===== src/rtl/imm_rot_encoder.sv =====
// imm_rot_encoder
//
// Iteratively encodes a 32-bit constant as a data-processing immediate
// {rot[3:0], imm8[7:0]}, where the value equals imm8 rotated right by 2*rot.
// One rotation is tried per clock, smallest rotation first. With TRY_INVERT=1
// a failed direct search is followed by a search on ~value (MVN/BIC form).
// The block also reports the shifter carry-out the decoder will produce.
//
// Ports:
//   clk        rising-edge clock
//   reset      synchronous active-high reset
//   start      request, sampled only while busy=0
//   value      constant to encode, captured on the accepting edge
//   cIn        current C flag, captured with value
//   busy       high from the accepting edge until the return to IDLE
//   done       one-cycle result pulse; results hold afterwards
//   found      1 = encodable
//   imm8       encoded immediate
//   rot        rotate field (rotation = 2*rot, right)
//   operand12  {rot, imm8}
//   inverted   1 = encoding represents ~value
//   shiftCout  decoder carry-out for this encoding
module imm_rot_encoder #(
  parameter bit TRY_INVERT = 1'b0
) (
  input  logic        clk,
  input  logic        reset,
  input  logic        start,
  input  logic [31:0] value,
  input  logic        cIn,
  output logic        busy,
  output logic        done,
  output logic        found,
  output logic [7:0]  imm8,
  output logic [3:0]  rot,
  output logic [11:0] operand12,
  output logic        inverted,
  output logic        shiftCout
);

  typedef enum logic [1:0] {
    IDLE,
    SEARCH,
    DONE
  } state_t;

  state_t      state;
  logic [31:0] v;
  logic        c;
  logic [3:0]  k;
  logic        pass;

  logic [31:0] cand;
  logic [5:0]  shAmt;
  logic [31:0] rotated;
  logic        hit;

  // Rotating the candidate left by 2*k brings the would-be imm8 into the low
  // byte; the trial hits when every other bit is zero. A shift by 32 (k=0)
  // yields zero, so the OR still gives the unrotated candidate.
  always_comb begin
    cand    = pass ? ~v : v;
    shAmt   = {1'b0, k, 1'b0};
    rotated = (cand << shAmt) | (cand >> (6'd32 - shAmt));
    hit     = (rotated[31:8] == 24'd0);
  end

  assign operand12 = {rot, imm8};

  // Single control/datapath register block. Results are only written on the
  // cycle that raises done, so they hold until the next completion or reset.
  // The decoded operand of a hit is exactly the candidate, so its bit 31 is
  // the carry-out whenever the rotation is nonzero.
  always_ff @(posedge clk) begin
    if (reset) begin
      state     <= IDLE;
      busy      <= 1'b0;
      done      <= 1'b0;
      found     <= 1'b0;
      imm8      <= 8'd0;
      rot       <= 4'd0;
      inverted  <= 1'b0;
      shiftCout <= 1'b0;
      v         <= 32'd0;
      c         <= 1'b0;
      k         <= 4'd0;
      pass      <= 1'b0;
    end else begin
      case (state)
        IDLE: begin
          done <= 1'b0;
          if (start) begin
            v     <= value;
            c     <= cIn;
            k     <= 4'd0;
            pass  <= 1'b0;
            busy  <= 1'b1;
            state <= SEARCH;
          end
        end
        SEARCH: begin
          if (hit) begin
            imm8      <= rotated[7:0];
            rot       <= k;
            found     <= 1'b1;
            inverted  <= pass;
            shiftCout <= (k == 4'd0) ? c : cand[31];
            done      <= 1'b1;
            state     <= DONE;
          end else if (k != 4'd15) begin
            k <= k + 4'd1;
          end else if (TRY_INVERT && !pass) begin
            pass <= 1'b1;
            k    <= 4'd0;
          end else begin
            imm8      <= 8'd0;
            rot       <= 4'd0;
            found     <= 1'b0;
            inverted  <= 1'b0;
            shiftCout <= c;
            done      <= 1'b1;
            state     <= DONE;
          end
        end
        DONE: begin
          done  <= 1'b0;
          busy  <= 1'b0;
          state <= IDLE;
        end
        default: begin
          done  <= 1'b0;
          busy  <= 1'b0;
          state <= IDLE;
        end
      endcase
    end
  end

endmodule


===== config.mk =====
export PLATFORM = ihp-sg13g2
export DESIGN_NAME = imm_rot_encoder
export DESIGN_NICKNAME = d
export VERILOG_FILES = /design/src/rtl/imm_rot_encoder.sv
export SDC_FILE = /design/constraint.sdc
export NUM_CORES = 1
export LEC_CHECK = 0
export BUFFER_PORTS_ARGS = -buffer_cell sg13g2_buf_2
export CORE_MARGIN = 20
export CORE_UTILIZATION = 44
export CTS_CLUSTER_DIAMETER = 40
export DETAILED_ROUTE_END_ITERATION = 8
export GPL_ROUTABILITY_DRIVEN = 0
export SETUP_SLACK_MARGIN = 0.4
export SLEW_MARGIN = 20
export SYNTH_ARGS = -nofsm -noshare
export SYNTH_HDL_FRONTEND = slang
export SYNTH_SLANG_ARGS = --single-unit

===== constraint.sdc =====
create_clock -name clk -period 3.95 [get_ports clk]
set_input_delay 0.9875 -clock clk [delete_from_list [all_inputs] [get_ports clk]]
set_output_delay 0.9875 -clock clk [all_outputs]
set_load 0.005 [all_outputs]

Word level (Yosys, flattened, before mapping)
Cells that the tools add are included.
{"block": "totals", "output_inout_bits": 29, "input_bits": 36, "reg_bits": 56, "word_cells": 56}
{"block": "classes", "reduce_logical": 10, "shifts": 2, "addsub": 2, "eq_ne": 7, "n_bitwise": 2, "mux": 22}
{"op": "$or A32 B32 Y32", "count": 1}
{"op": "$shl A32 B5 Y32", "count": 1}
{"op": "$shr A32 B6 Y32", "count": 1}
{"op": "$logic_not A24 Y1", "count": 1}
{"op": "$mux W4", "count": 5}
{"op": "$mux W8", "count": 2}
{"op": "$mux W1", "count": 9}
{"op": "$ne A2 B2 Y1 const B", "count": 4}
{"op": "$pmux W4 S2", "count": 1}
{"op": "$reduce_and A2 Y1", "count": 4}
{"op": "$mux W2", "count": 3}
{"op": "$sub A6 B5 Y6 const A", "count": 1}
{"op": "$add A4 B1 Y4 const B", "count": 1}
{"op": "$logic_not A4 Y1", "count": 1}
{"op": "$ne A4 B4 Y1 const B", "count": 1}
{"op": "$pmux W2 S2", "count": 1}
{"op": "$reduce_and A4 Y1", "count": 1}
{"op": "$ne A3 B3 Y1 const B", "count": 1}
{"op": "$eq A2 B1 Y1 const B", "count": 1}
{"op": "$logic_not A2 Y1", "count": 1}
{"op": "$pmux W1 S2", "count": 1}
{"op": "$reduce_bool A2 Y1", "count": 1}
{"op": "$reduce_or A2 Y1", "count": 1}
{"op": "$not A1 Y1", "count": 1}

Depth between registers and ports, before layout
Gate-level depths: netlist (run 1).
{"block": "logic_depth", "depth_word": 6, "depth_mapped": 14, "depth_no_buf": 9}

Least setup slack after synthesis (run 1)
No wires, ideal clock.
{"block": "synth_path", "path_type": "flip-flop to flip-flop", "startpoint": "reg k[1]", "endpoint": "reg imm8[2]", "n_path_buf": 4, "path_stages_with_launch": 14, "t_required_ns": 3.820, "period_less_slack_ns": 1.798, "t_arrival_ns": 1.668, "setup_ns": 0.130, "path_slack_ns": 2.152, "path_cell_list": "dfrbpq_1 > buf_16 > buf_8 > mux4_1 > nor4_2 > nand2b_1 > a221oi_1 > a21oi_1 > o21ai_1 > nand2_2 > or2_1 > buf_4 > buf_16 > o21ai_1"}
{"block": "synth_between", "elab_chain_cells": 6, "elab_cells_between_ends": 9, "cone_classes": "add/sub: 1; eq/ne: 2; shift: 2; mux: 1; bitwise: 1; reduce/logical: 2"}
{"element": "from (decl)", "line_no": "50", "source": "logic [3:0] k;"}
{"element": "from (signal assigned)", "line_no": "111", "source": "k <= k + 4'd1;"}
{"element": "$sub A6 B5 Y6", "line_no": "64", "source": "rotated = (cand << shAmt) | (cand >> (6'd32 - shAmt));"}
{"element": "$shr A32 B6 Y32", "line_no": "64"}
{"element": "$or A32 B32 Y32", "line_no": "64"}
{"element": "$logic_not A24 Y1", "line_no": "65", "source": "hit = (rotated[31:8] == 24'd0);"}
{"element": "$ne A2 B2 Y1 (no source line)"}
{"element": "$reduce_and A2 Y1 (no source line)"}
{"element": "to (signal assigned)", "line_no": "103", "source": "imm8 <= rotated[7:0];"}
{"element": "to (decl)", "line_no": "34", "source": "output logic [7:0] imm8,"}
Several ways; a longest one is shown, not always the timed one.
A chain may end at the register's enable or synchronous reset.

Worst setup path in the final report (run 1)
{"block": "layout_path", "startpoint": "reg k[1]", "endpoint": "reg imm8[3]"}
Same word-level chain as after synthesis.

==> results of run 1 <==
## cell families (layout without fill, tap and decap cells)
family,count (synthesis),in the layout,share of synthesized area [%]
and+or+nand+nor,242,242,24.10
DFF,55,55,32.01
AOI/OAI and AO/OA,136,136,16.44
muxes,49,49,16.73
buffers and inverters,97,149,10.39
xor gates and xnor gates,1,1,0.1724
other,2,56,0.1724
## layout make-up
type,instances,area [sq um]
multi-input cells,428,4835
flip-flops and latches,55,2694
clock buffers,9,130.6
clock inverters,1,5.443
tie cells,56,406.4
inverters,17,94.35
fillers,1106,9059
repair buffers,122,999.7
## worst max-delay path by stage
| stage | startpoint | end | slack (ns) |
|---|---|---|---|
| after floorplan | k[1] | imm8[2] | 2.15 |
| after global placement | k[1] | imm8[3] | 1.48 |
| after detailed placement | k[1] | imm8[5] | 1.38 |
| after CTS | k[1] | imm8[5] | 1.36 |
| after global routing | k[0] | imm8[5] | 1.12 |
| final | k[1] | imm8[3] | 1.33 |
## critical path, delay by kind of cell, from the launching register on
| kind | cells | cell delay [ns] |
|---|---|---|
| buffers and inverters | 3 | 0.78 |
| AO/OA/AOI/OAI | 5 | 0.60 |
| AND/OR/NAND/NOR | 3 | 0.51 |
| multiplexers | 1 | 0.32 |
| flip-flops | 1 | 0.27 |
## power by group through the flow
stage	clock (mW)	sequential, mW	combinational, mW
3_3_place_gp	0	0.815	0.268
3_5_place_dp	0	0.815	0.271
2_1_floorplan	0	0.798	0.227
4_1_cts	0.217	0.804	0.272
5_1_grt	0.239	0.806	0.299
6_report	0.208	0.804	0.276
## per-layer routing
metal	routed length, um	up-vias
Metal5	37	-
Metal1	-	2240
Metal3	8669	162
Metal4	797	3
Metal2	9218	2053
## registers in the layout (all words and copies together), names as in the netlist
| name | cells |
|---|---|
| rot | 4 |
| k | 4 |
| v | 32 |
| c | 1 |
| found | 1 |
| imm8 | 8 |
| shiftCout | 1 |
| busy | 1 |
| done | 1 |
| state | 2 |
## Yosys cell counts, drive strengths merged (11+ instances only)
master  instances  area [sq um]
nand2          87         635.0
buf            80         780.2
dfrbpq         55          2694
nor2           52         377.4
a21oi          50         459.0
o21ai          49         444.5
mux4           26         990.7
nor2b          24         221.4
mux2           23         417.3
a221oi         18         261.3
nor3           18         170.6
inv            17         94.35
nand2b         14         127.0
a22oi          12         130.2
nand3          11         99.79
or2            11         99.79
## stage by stage
| stage | utilization [%] | cell area (sq um) | hold WS (ns) | instances | setup slack, ns |
|---|---|---|---|---|---|
| final | 50.29 | 9166 | 0.2967 | 688 | 1.329 |
| after global routing | 50.29 | 9166 | 0.3182 | 688 | 1.116 |
| after CTS | 50.29 | 9166 | 0.3022 | 688 | 1.365 |
| after detailed placement | 49.55 | 9030 | 0.2861 | 678 | 1.382 |
| after global placement | 49.55 | 9030 | 0.2900 | 678 | 1.477 |
| after floorplan | - | 8811 | 0.2697 | 636 | 2.152 |
==> run_results.csv, run 1 <==
group,metric,value,unit
global_routing,grt_util_metal4,0.07176,%
global_routing,busiest_layer,"Metal2",
clock_tree,clock_latency,0.24,ns
timing,rsz0062_at_grt,"no",
power_and_ir_drop,swShare,22.92,%
worst_setup_path,critPathMaxStageDelay,0.32,ns
run_status,status,"finished clean",
worst_setup_path,worstSetupStartpointType,"register",
cells_and_area,diodes,0,
routing,drt_iter0_drc,266,
power_and_ir_drop,p_int,0.9921,mW
clock_tree,clock-sinks,55,
power_and_ir_drop,pwr-share-clk,16.1,%
power_and_ir_drop,seqPwrFrac,62.5,%
worst_setup_path,crit_fanout,8,
floorplan,die-area,31800,sq um
worst_setup_path,crit_path_end_kind,"register",
floorplan,fp.coreArea,18230,sq um
routing,drtAntennaViolNets,0,
worst_setup_path,critical_path_required,4.06,ns
place,dpl.hpwl,15280,um
global_routing,grt_usage,7.939,%
worst_setup_path,r2r_start,"k[1]",
logic_synthesis,ys_types,38,
power_and_ir_drop,p_sw,0.2953,mW
worst_setup_path,reg2regPathDepth,12,
power_and_ir_drop,power_density,140.5,nW/um^2
logic_synthesis,synthFlopType,"dfrbpq_1",
clock_tree,cts_tree,"built",
clock_tree,cts_resized,0,
routing,first_pass_iters,5,
clock_tree,clockBufferDepth,2,
floorplan,row_count,35,
floorplan,die_x,178.3,um
timing,setup_violations,0,
timing,setup_tns,0,ns
worst_setup_path,criticalPathCategory,"register to register",
timing,finalHoldViolCount,0,
floorplan,die_y,178.3,um
routing,drc,0,
global_routing,grt_pass1_vias,4490,
logic_synthesis,synth_area_per_cell,14.47,sq um
power_and_ir_drop,ir_drop,1.033,mV
timing,fin_crit,2.621,ns
worst_setup_path,critPathSlowestCell,"mux4_1",
clock_tree,cts-root-buf,"buf_4",
clock_tree,hold_buffers,0,
logic_synthesis,netlist_area,8419,sq um
global_routing,grt.metal2_usage,19.46,%
clock_tree,cts_buffers,9,
routing,vias_per_cell,6.480,
clock_tree,cts_setup_buffers,0,
timing,drv_fanout,0,
power_and_ir_drop,power,1.288,mW
timing,worst_slew_pin_slew,0.4994,ns
cells_and_area,final_common_cell,"nand2_1",
routing,drt_wl_total,18720,um
power_and_ir_drop,combPwrFrac,21.4,%
timing,fin_crit_sh,66.34,%
worst_setup_path,timing.rr.end,"imm8[3]",
global_routing,grt_max_degree,9,
timing,relSlewSlack,80.08,%
logic_synthesis,syn-instance-count,582,
cells_and_area,area_growth,8.879,%
global_routing,grt.overflow.total,0,
floorplan,floorplan.initialDensity,46.19,%
min_path,hold_class,"register to register",
power_and_ir_drop,leakagePower,596.4,nW
job,maxCapViolations,0,
logic_synthesis,ys_ff_latch,55,
global_routing,use_metal3,12.95,%
clock_tree,clk_pin_slew_worst_paths,0.05,ns
worst_setup_path,ff2ff_setup_slack,1.33,ns
worst_setup_path,path_cells,"buf_1 > buf_1 > mux4_1 > nor4_1 > o21ai_1 > a22oi_1 > a21oi_1 > o21ai_1 > nand2_2 > or2_1 > buf_1 > o21ai_1",
min_path,hold_path.startpoint,"done",
floorplan,pin_count,65,
timing,fmax,381.6,MHz
min_path,hold_depth,2,
routing,wl_per_cell,27.21,um
floorplan,tap_cells,0,
global_routing,grt_antenna_before_repair,0,
cells_and_area,drive_above_1_share,11.34,%
cells_and_area,fin_nets,725,
min_path,hold_end,"done",
worst_setup_path,worst_ep_arrival_time,2.73,ns
place,io_buffers,63,
global_routing,grt_pass1_wl,29020,um
routing,vias,4458,
clock_tree,htree_levels,3,
logic_synthesis,ys_warn_count,1,
logic_synthesis,ys_seq_area_share,32.01,%
timing,drv_slew,0,
cells_and_area,most-common-layout-cells,"nand2_1, buf_2, buf_1",
timing,fin_skew,0.008049,ns
(Power assumes the default switching activity.)
==> run 2: changes to the inputs <==
==> constraint.sdc (replaced) <==
create_clock -name clk -period 2.6 [get_ports clk]
set_input_delay 0.65 -clock clk [delete_from_list [all_inputs] [get_ports clk]]
set_output_delay 0.65 -clock clk [all_outputs]
set_load 0.005 [all_outputs]
==> run 2 against run 1 <==
Net effect:
- final cell count grew 2.8%
- clock skew rose by 0.0068 ns
- first-iteration DRC count grew 20%
- sequential cell count did not move
- hold slack gained 0.0070 ns
- die area unchanged
- register-to-register slack worse by 0.83 ns
- sequential power up 52%
- via count grew 1.9%
- design area is 2.6% higher
==> run_results.csv, run 2 (synthesis results as in run 1) <==
group,metric,value,unit
power_and_ir_drop,swShare,22.96,%
cells_and_area,fillers,1115,
timing,fin_skew,0.01487,ns
clock_tree,hold_buffers,0,
worst_setup_path,critPathMaxStageDelay,0.25,ns
clock_tree,clockBufferDepth,2,
timing,fin_crit_sh,80.78,%
worst_setup_path,crit_fanout,8,
clock_tree,htree_levels,3,
routing,vias_per_cell,6.426,
timing,fin_crit,2.100,ns
routing,wl_metal3,8609,um
routing,top_layer_used,"Metal5",
worst_setup_path,reg2regPathDepth,10,
timing,setup_violations,0,
worst_setup_path,worstSetupStartpointType,"register",
worst_setup_path,crit_path_end_kind,"register",
worst_setup_path,path_cells,"buf_2 > nor2_1 > a22oi_1 > or4_1 > a221oi_1 > o21ai_1 > o21ai_1 > nand2_2 > and3_1 > a221oi_1",
cells_and_area,area_growth,11.66,%
worst_setup_path,worst_ep_arrival_time,2.15,ns
global_routing,grt_pass1_wl,29490,um
cells_and_area,stdcell_area,9400,sq um
worst_setup_path,critPathSlowestCell,"a221oi_1",
job,maxCapViolations,0,
power_and_ir_drop,p_int,1.521,mW
timing,drv_slew,0,
power_and_ir_drop,pwr-share-clk,16.0,%
floorplan,pin_count,65,
clock_tree,clock-sinks,55,
routing,wirelength_metal2,9072,um
worst_setup_path,ff2ff_setup_slack,0.50,ns
place,io_buffers,63,
global_routing,grt_usage,8.033,%
timing,setup_ws,0.4996,ns
place,dpl.hpwl,15150,um
power_and_ir_drop,seqPwrFrac,61.9,%
clock_tree,clk_pin_slew_worst_paths,0.05,ns
cells_and_area,top_register,"v",
worst_setup_path,timing.rr.end,"k[1]",
clock_tree,cts_buffers,9,
timing,fmax,476.1,MHz
routing,dr_wl_metal4,1025,um
timing,relSlewSlack,89.41,%
floorplan,row_count,35,
global_routing,grt_max_degree,9,
routing,wl_per_cell,26.62,um
timing,finalHoldViolCount,0,
routing,drt_iter0_drc,319,
cells_and_area,multi_input_area,4837,sq um
routing,drc,0,
power_and_ir_drop,power_density,210.0,nW/um^2
routing,drtAntennaViolNets,0,
cells_and_area,final_common_cell,"nand2_1",
floorplan,die_y,178.3,um
clock_tree,cts-root-buf,"buf_4",
min_path,hold_path.startpoint,"done",
place,dp_slack,0.2990,ns
cells_and_area,fin_nets,744,
min_path,hold_end,"done",
routing,first_pass_iters,5,
floorplan,tap_cells,0,
run_status,status,"finished clean",
global_routing,grt_pass1_vias,4592,
timing,setup_tns,0,ns
clock_tree,cts_tree,"built",
floorplan,die_x,178.3,um
timing,worst_slew_pin_slew,0.2656,ns
floorplan,floorplan.initialDensity,46.19,%
cells_and_area,largest_register_ffs,32,
floorplan,fp.coreArea,18230,sq um
global_routing,grt_antenna_before_repair,0,
cells_and_area,drive_above_1_share,14.43,%
routing,vias,4543,
global_routing,grt.overflow.total,0,
power_and_ir_drop,combPwrFrac,22.0,%
power_and_ir_drop,leakagePower,583.0,nW
worst_setup_path,path_buf_inv,1,
worst_setup_path,path_delay_family,"compound AO/OA/AOI/OAI gates",
cells_and_area,regArea,2698,sq um
power_and_ir_drop,power,1.974,mW
worst_setup_path,r2r_start,"k[1]",
cells_and_area,most-common-layout-cells,"nand2_1, buf_2, buf_1",
power_and_ir_drop,p_sw,0.4534,mW
timing,rsz0062_at_grt,"no",
cells_and_area,diodes,0,
worst_setup_path,criticalPathCategory,"register to register",
worst_setup_path,critical_path_required,2.65,ns
cells_and_area,largestRegisters,"v (32), imm8 (8)",
power_and_ir_drop,ir_drop,6.255,mV
clock_tree,clock_latency,0.24,ns
place,place_area,9143,sq um
routing,drt_wl_total,18820,um
min_path,hold_depth,2,
floorplan,die-area,31800,sq um
timing,drv_fanout,0,
min_path,hold_class,"register to register",
## run 2: cell types whose count changed in the layout (fill, tap and decap cells not counted), moves of 2 or more
| cell | change |
|---|---|
| buf_2 | +12 |
| buf_4 | +7 |
| dfrbpq_1 | -2 |
| dfrbpq_2 | +2 |
## run 2: metrics by stage
step | hold WS, ns | std cells | util [%]
after floorplan | 0.2697 | 636 | -
after global placement | 0.2863 | 686 | 50.16
after detailed placement | 0.2969 | 686 | 50.16
after CTS | 0.3144 | 697 | 51.03
after global routing | 0.3359 | 707 | 51.58
final | 0.3037 | 707 | 51.58
## run 2: how the worst max path moves through the flow
stage                     start       to  slack (ns)  cells after the start
after floorplan            k[1]  imm8[2]        0.80                     13
after global placement     k[0]  imm8[3]        0.35                     13
after detailed placement   k[1]  imm8[3]        0.30                     11
after CTS                  k[1]  imm8[3]        0.42                     11
after global routing       k[0]  imm8[1]        0.40                     13
final                      k[1]     k[1]        0.50                     10
## run 2: per-layer routing
metal / GRT usage [%] / vias up
Metal1: - / 2286
Metal3: 13.05 / 189
Metal5: 0 / -
Metal2: 19.50 / 2049
Metal4: 0.3301 / 19
## run 2: final cells by class
class                      instances  area share [%]
multi-input combinational        428           51.46
inverter                          17           1.023
sequential                        55           28.70
clock inverter                     1         0.05790
tie                               56           4.323
timing repair buffer             141           13.05
clock buffer                       9           1.390
## run 2: worst register-to-register path, delay by kind of cell (launching register included)
kind	cells	stage delay [ns]
simple gates	4	0.69
buf+inv	1	0.15
flops	1	0.23
compound gates	5	0.85
## run 2: timing repair
action,4_1_cts,5_1_grt
gates resized for setup,6,11
hold endpoints to repair,0,0
endpoints found under the setup margin,9,18
setup buffers,1,10
pin swaps,1,2
## run 2: power by group through the flow
| stage | registers [mW] | clock network, mW | logic (mW) |
|---|---|---|---|
| floorplan | 1.21 | 0 | 0.346 |
| global placement | 1.24 | 0 | 0.415 |
| detailed placement | 1.24 | 0 | 0.418 |
| CTS | 1.22 | 0.339 | 0.421 |
| global route | 1.23 | 0.369 | 0.471 |
| finish | 1.22 | 0.316 | 0.435 |
==> run 3: changes to the inputs <==
==> constraint.sdc (replaced) <==
create_clock -name clk -period 2.05 [get_ports clk]
set_input_delay 0.5125 -clock clk [delete_from_list [all_inputs] [get_ports clk]]
set_output_delay 0.5125 -clock clk [all_outputs]
set_load 0.005 [all_outputs]
==> run 3 against run 2 <==
Net effect:
- global-route usage is 0.55 points higher
- sequential cell count stayed put
- power is 33% higher
- wire length is 7.7% higher
- worst setup slack worse by 0.44 ns
- clock skew is 0.00091 ns higher
- largest power group unchanged
==> run_results.csv, run 3 (synthesis results as in run 1) <==
group,metric,value,unit
clock_tree,clk_pin_slew_worst_paths,0.06,ns
timing,finalHoldViolCount,0,
clock_tree,cts_buffers,9,
cells_and_area,top_register,"v",
floorplan,die_x,178.3,um
timing,drv_fanout,0,
power_and_ir_drop,p_int,1.988,mW
global_routing,grt.metal2_usage,21.14,%
clock_tree,clock_latency,0.25,ns
floorplan,die-area,31800,sq um
global_routing,grt_pass1_wl,31420,um
routing,vias_per_cell,6.321,
cells_and_area,diodes,0,
power_and_ir_drop,pwr-share-clk,17.9,%
timing,fin_crit,1.991,ns
worst_setup_path,crit_top_cell,"buf_1",
clock_tree,clockBufferDepth,2,
min_path,hold_class,"register to register",
worst_setup_path,worstSetupStartpointType,"register",
routing,drt_wl_total,20270,um
routing,drt_iter0_drc,276,
routing,first_pass_iters,5,
power_and_ir_drop,power,2.618,mW
worst_setup_path,worst_ep_arrival_time,2.12,ns
floorplan,tap_cells,0,
cells_and_area,largestRegisters,"v (32), imm8 (8)",
cells_and_area,final_common_cell,"buf_1",
cells_and_area,fin_nets,775,
timing,drv_slew,0,
worst_setup_path,criticalPathCategory,"register to register",
job,maxCapViolations,0,
place,dpl.hpwl,15890,um
floorplan,pin_count,65,
clock_tree,hold_buffers,0,
worst_setup_path,critical_path_required,2.17,ns
power_and_ir_drop,ir_drop,2.303,mV
clock_tree,htree_levels,3,
global_routing,grt_util_metal4,0.6458,%
worst_setup_path,critPathSlowestCell,"dfrbpq_2",
global_routing,use_metal3,13.50,%
floorplan,floorplan.initialDensity,46.19,%
worst_setup_path,path_cells,"buf_16 > mux4_1 > nor4_2 > nand2b_1 > a221oi_1 > a21oi_1 > o21ai_1 > buf_1 > a21oi_2 > buf_1 > nand2_2 > mux2_1",
power_and_ir_drop,combPwrFrac,22.7,%
timing,setup_tns,0,ns
cells_and_area,regArea,2698,sq um
global_routing,grt_pass1_vias,4682,
timing,fin_skew,0.01579,ns
cells_and_area,drive_above_1_share,15.99,%
timing,setup_violations,0,
global_routing,grt.overflow.total,0,
cells_and_area,fillers,1086,
routing,vias,4703,
clock_tree,cts-root-buf,"buf_4",
power_and_ir_drop,swShare,24.03,%
global_routing,busiest_layer,"Metal2",
global_routing,grt_antenna_before_repair,0,
timing,relSlewSlack,86.93,%
cells_and_area,fin_cells,744,
timing,fmax,502.2,MHz
floorplan,fp.coreArea,18230,sq um
cells_and_area,most-common-layout-cells,"buf_1, nand2_1, buf_2",
timing,worst_slew_pin_slew,0.3276,ns
power_and_ir_drop,p_sw,0.6290,mW
power_and_ir_drop,seqPwrFrac,59.4,%
run_status,status,"finished clean",
global_routing,grt_usage,8.585,%
worst_setup_path,critPathMaxStageDelay,0.27,ns
cells_and_area,area_growth,17.26,%
floorplan,die_y,178.3,um
cells_and_area,largest_register_ffs,32,
worst_setup_path,crit_path_end_kind,"register",
clock_tree,clock-sinks,55,
worst_setup_path,crit_fanout,8,
routing,wl_per_cell,27.25,um
place,io_buffers,63,
timing,fin_crit_sh,97.14,%
routing,drc,0,
power_and_ir_drop,power_density,265.2,nW/um^2
routing,drtAntennaViolNets,0,
timing,rsz0062_at_grt,"yes",
place,placed_cells,708,
global_routing,grt_max_degree,9,
cells_and_area,multi_input_area,4901,sq um
clock_tree,cts_tree,"built",
floorplan,row_count,35,
power_and_ir_drop,leakagePower,562.7,nW
run 3: layout make-up:
cell class                 count  area share [%]
timing repair buffer         172           16.14
tie                           56           4.117
multi-input combinational    428           49.64
clock inverter                 1         0.05514
clock buffer                  15           1.764
inverter                      17          0.9557
sequential                    55           27.33
run 3: timing repair:
item / in CTS / in global routing
gates resized for setup: 29 / 6
cloned: 0 / 0
setup buffers: 15 / 5
endpoints found under the setup margin: 21 / 21
pin swaps: 20 / 13
run 3: path summary, 6_finish.rpt:
check	start	to	slack (ns)	depth (start not counted)
worst max-delay path	k[1]	k[0]	0.06	12
worst max register to register	k[1]	k[0]	0.06	12
worst min register to register	state[1]	busy	0.30	1
worst min-delay path	state[1]	busy	0.30	1
run 3: power by group through the flow:
stage | Sequential (mW) | Combinational (mW) | Clock, mW
6_report | 1.55 | 0.595 | 0.468
4_1_cts | 1.55 | 0.575 | 0.486
3_5_place_dp | 1.58 | 0.545 | 0
3_3_place_gp | 1.58 | 0.542 | 0
5_1_grt | 1.56 | 0.645 | 0.524
2_1_floorplan | 1.54 | 0.439 | 0
run 3: critical path, delay by kind of cell, from the launching register on:
| family | cells | cell delay [ns] |
|---|---|---|
| muxes | 2 | 0.43 |
| buffers and inverters | 3 | 0.33 |
| and+or+nand+nor | 3 | 0.32 |
| AOI/OAI and AO/OA | 4 | 0.53 |
| DFF | 1 | 0.27 |
run 3: metal layers:
layer   vias up  share of wire, %  wire (um)
Metal5        -              0.29         59
Metal4       11               6.3       1277
Metal3      193                44       9000
Metal2     2141                49       9933
Metal1     2358                 -          -
run 3: metrics by stage:
step	worst slack (ns)	hold WS (ns)	cell area, sq um	utilization [%]
3_3_place_gp	-0.05811	0.2801	9355	51.33
4_1_cts	0.1859	0.3107	9798	53.76
6_report	0.05864	0.3039	9872	54.17
3_5_place_dp	-0.04632	0.3007	9355	51.33
2_1_floorplan	0.3111	0.2697	8834	-
5_1_grt	-0.04144	0.3399	9872	54.17
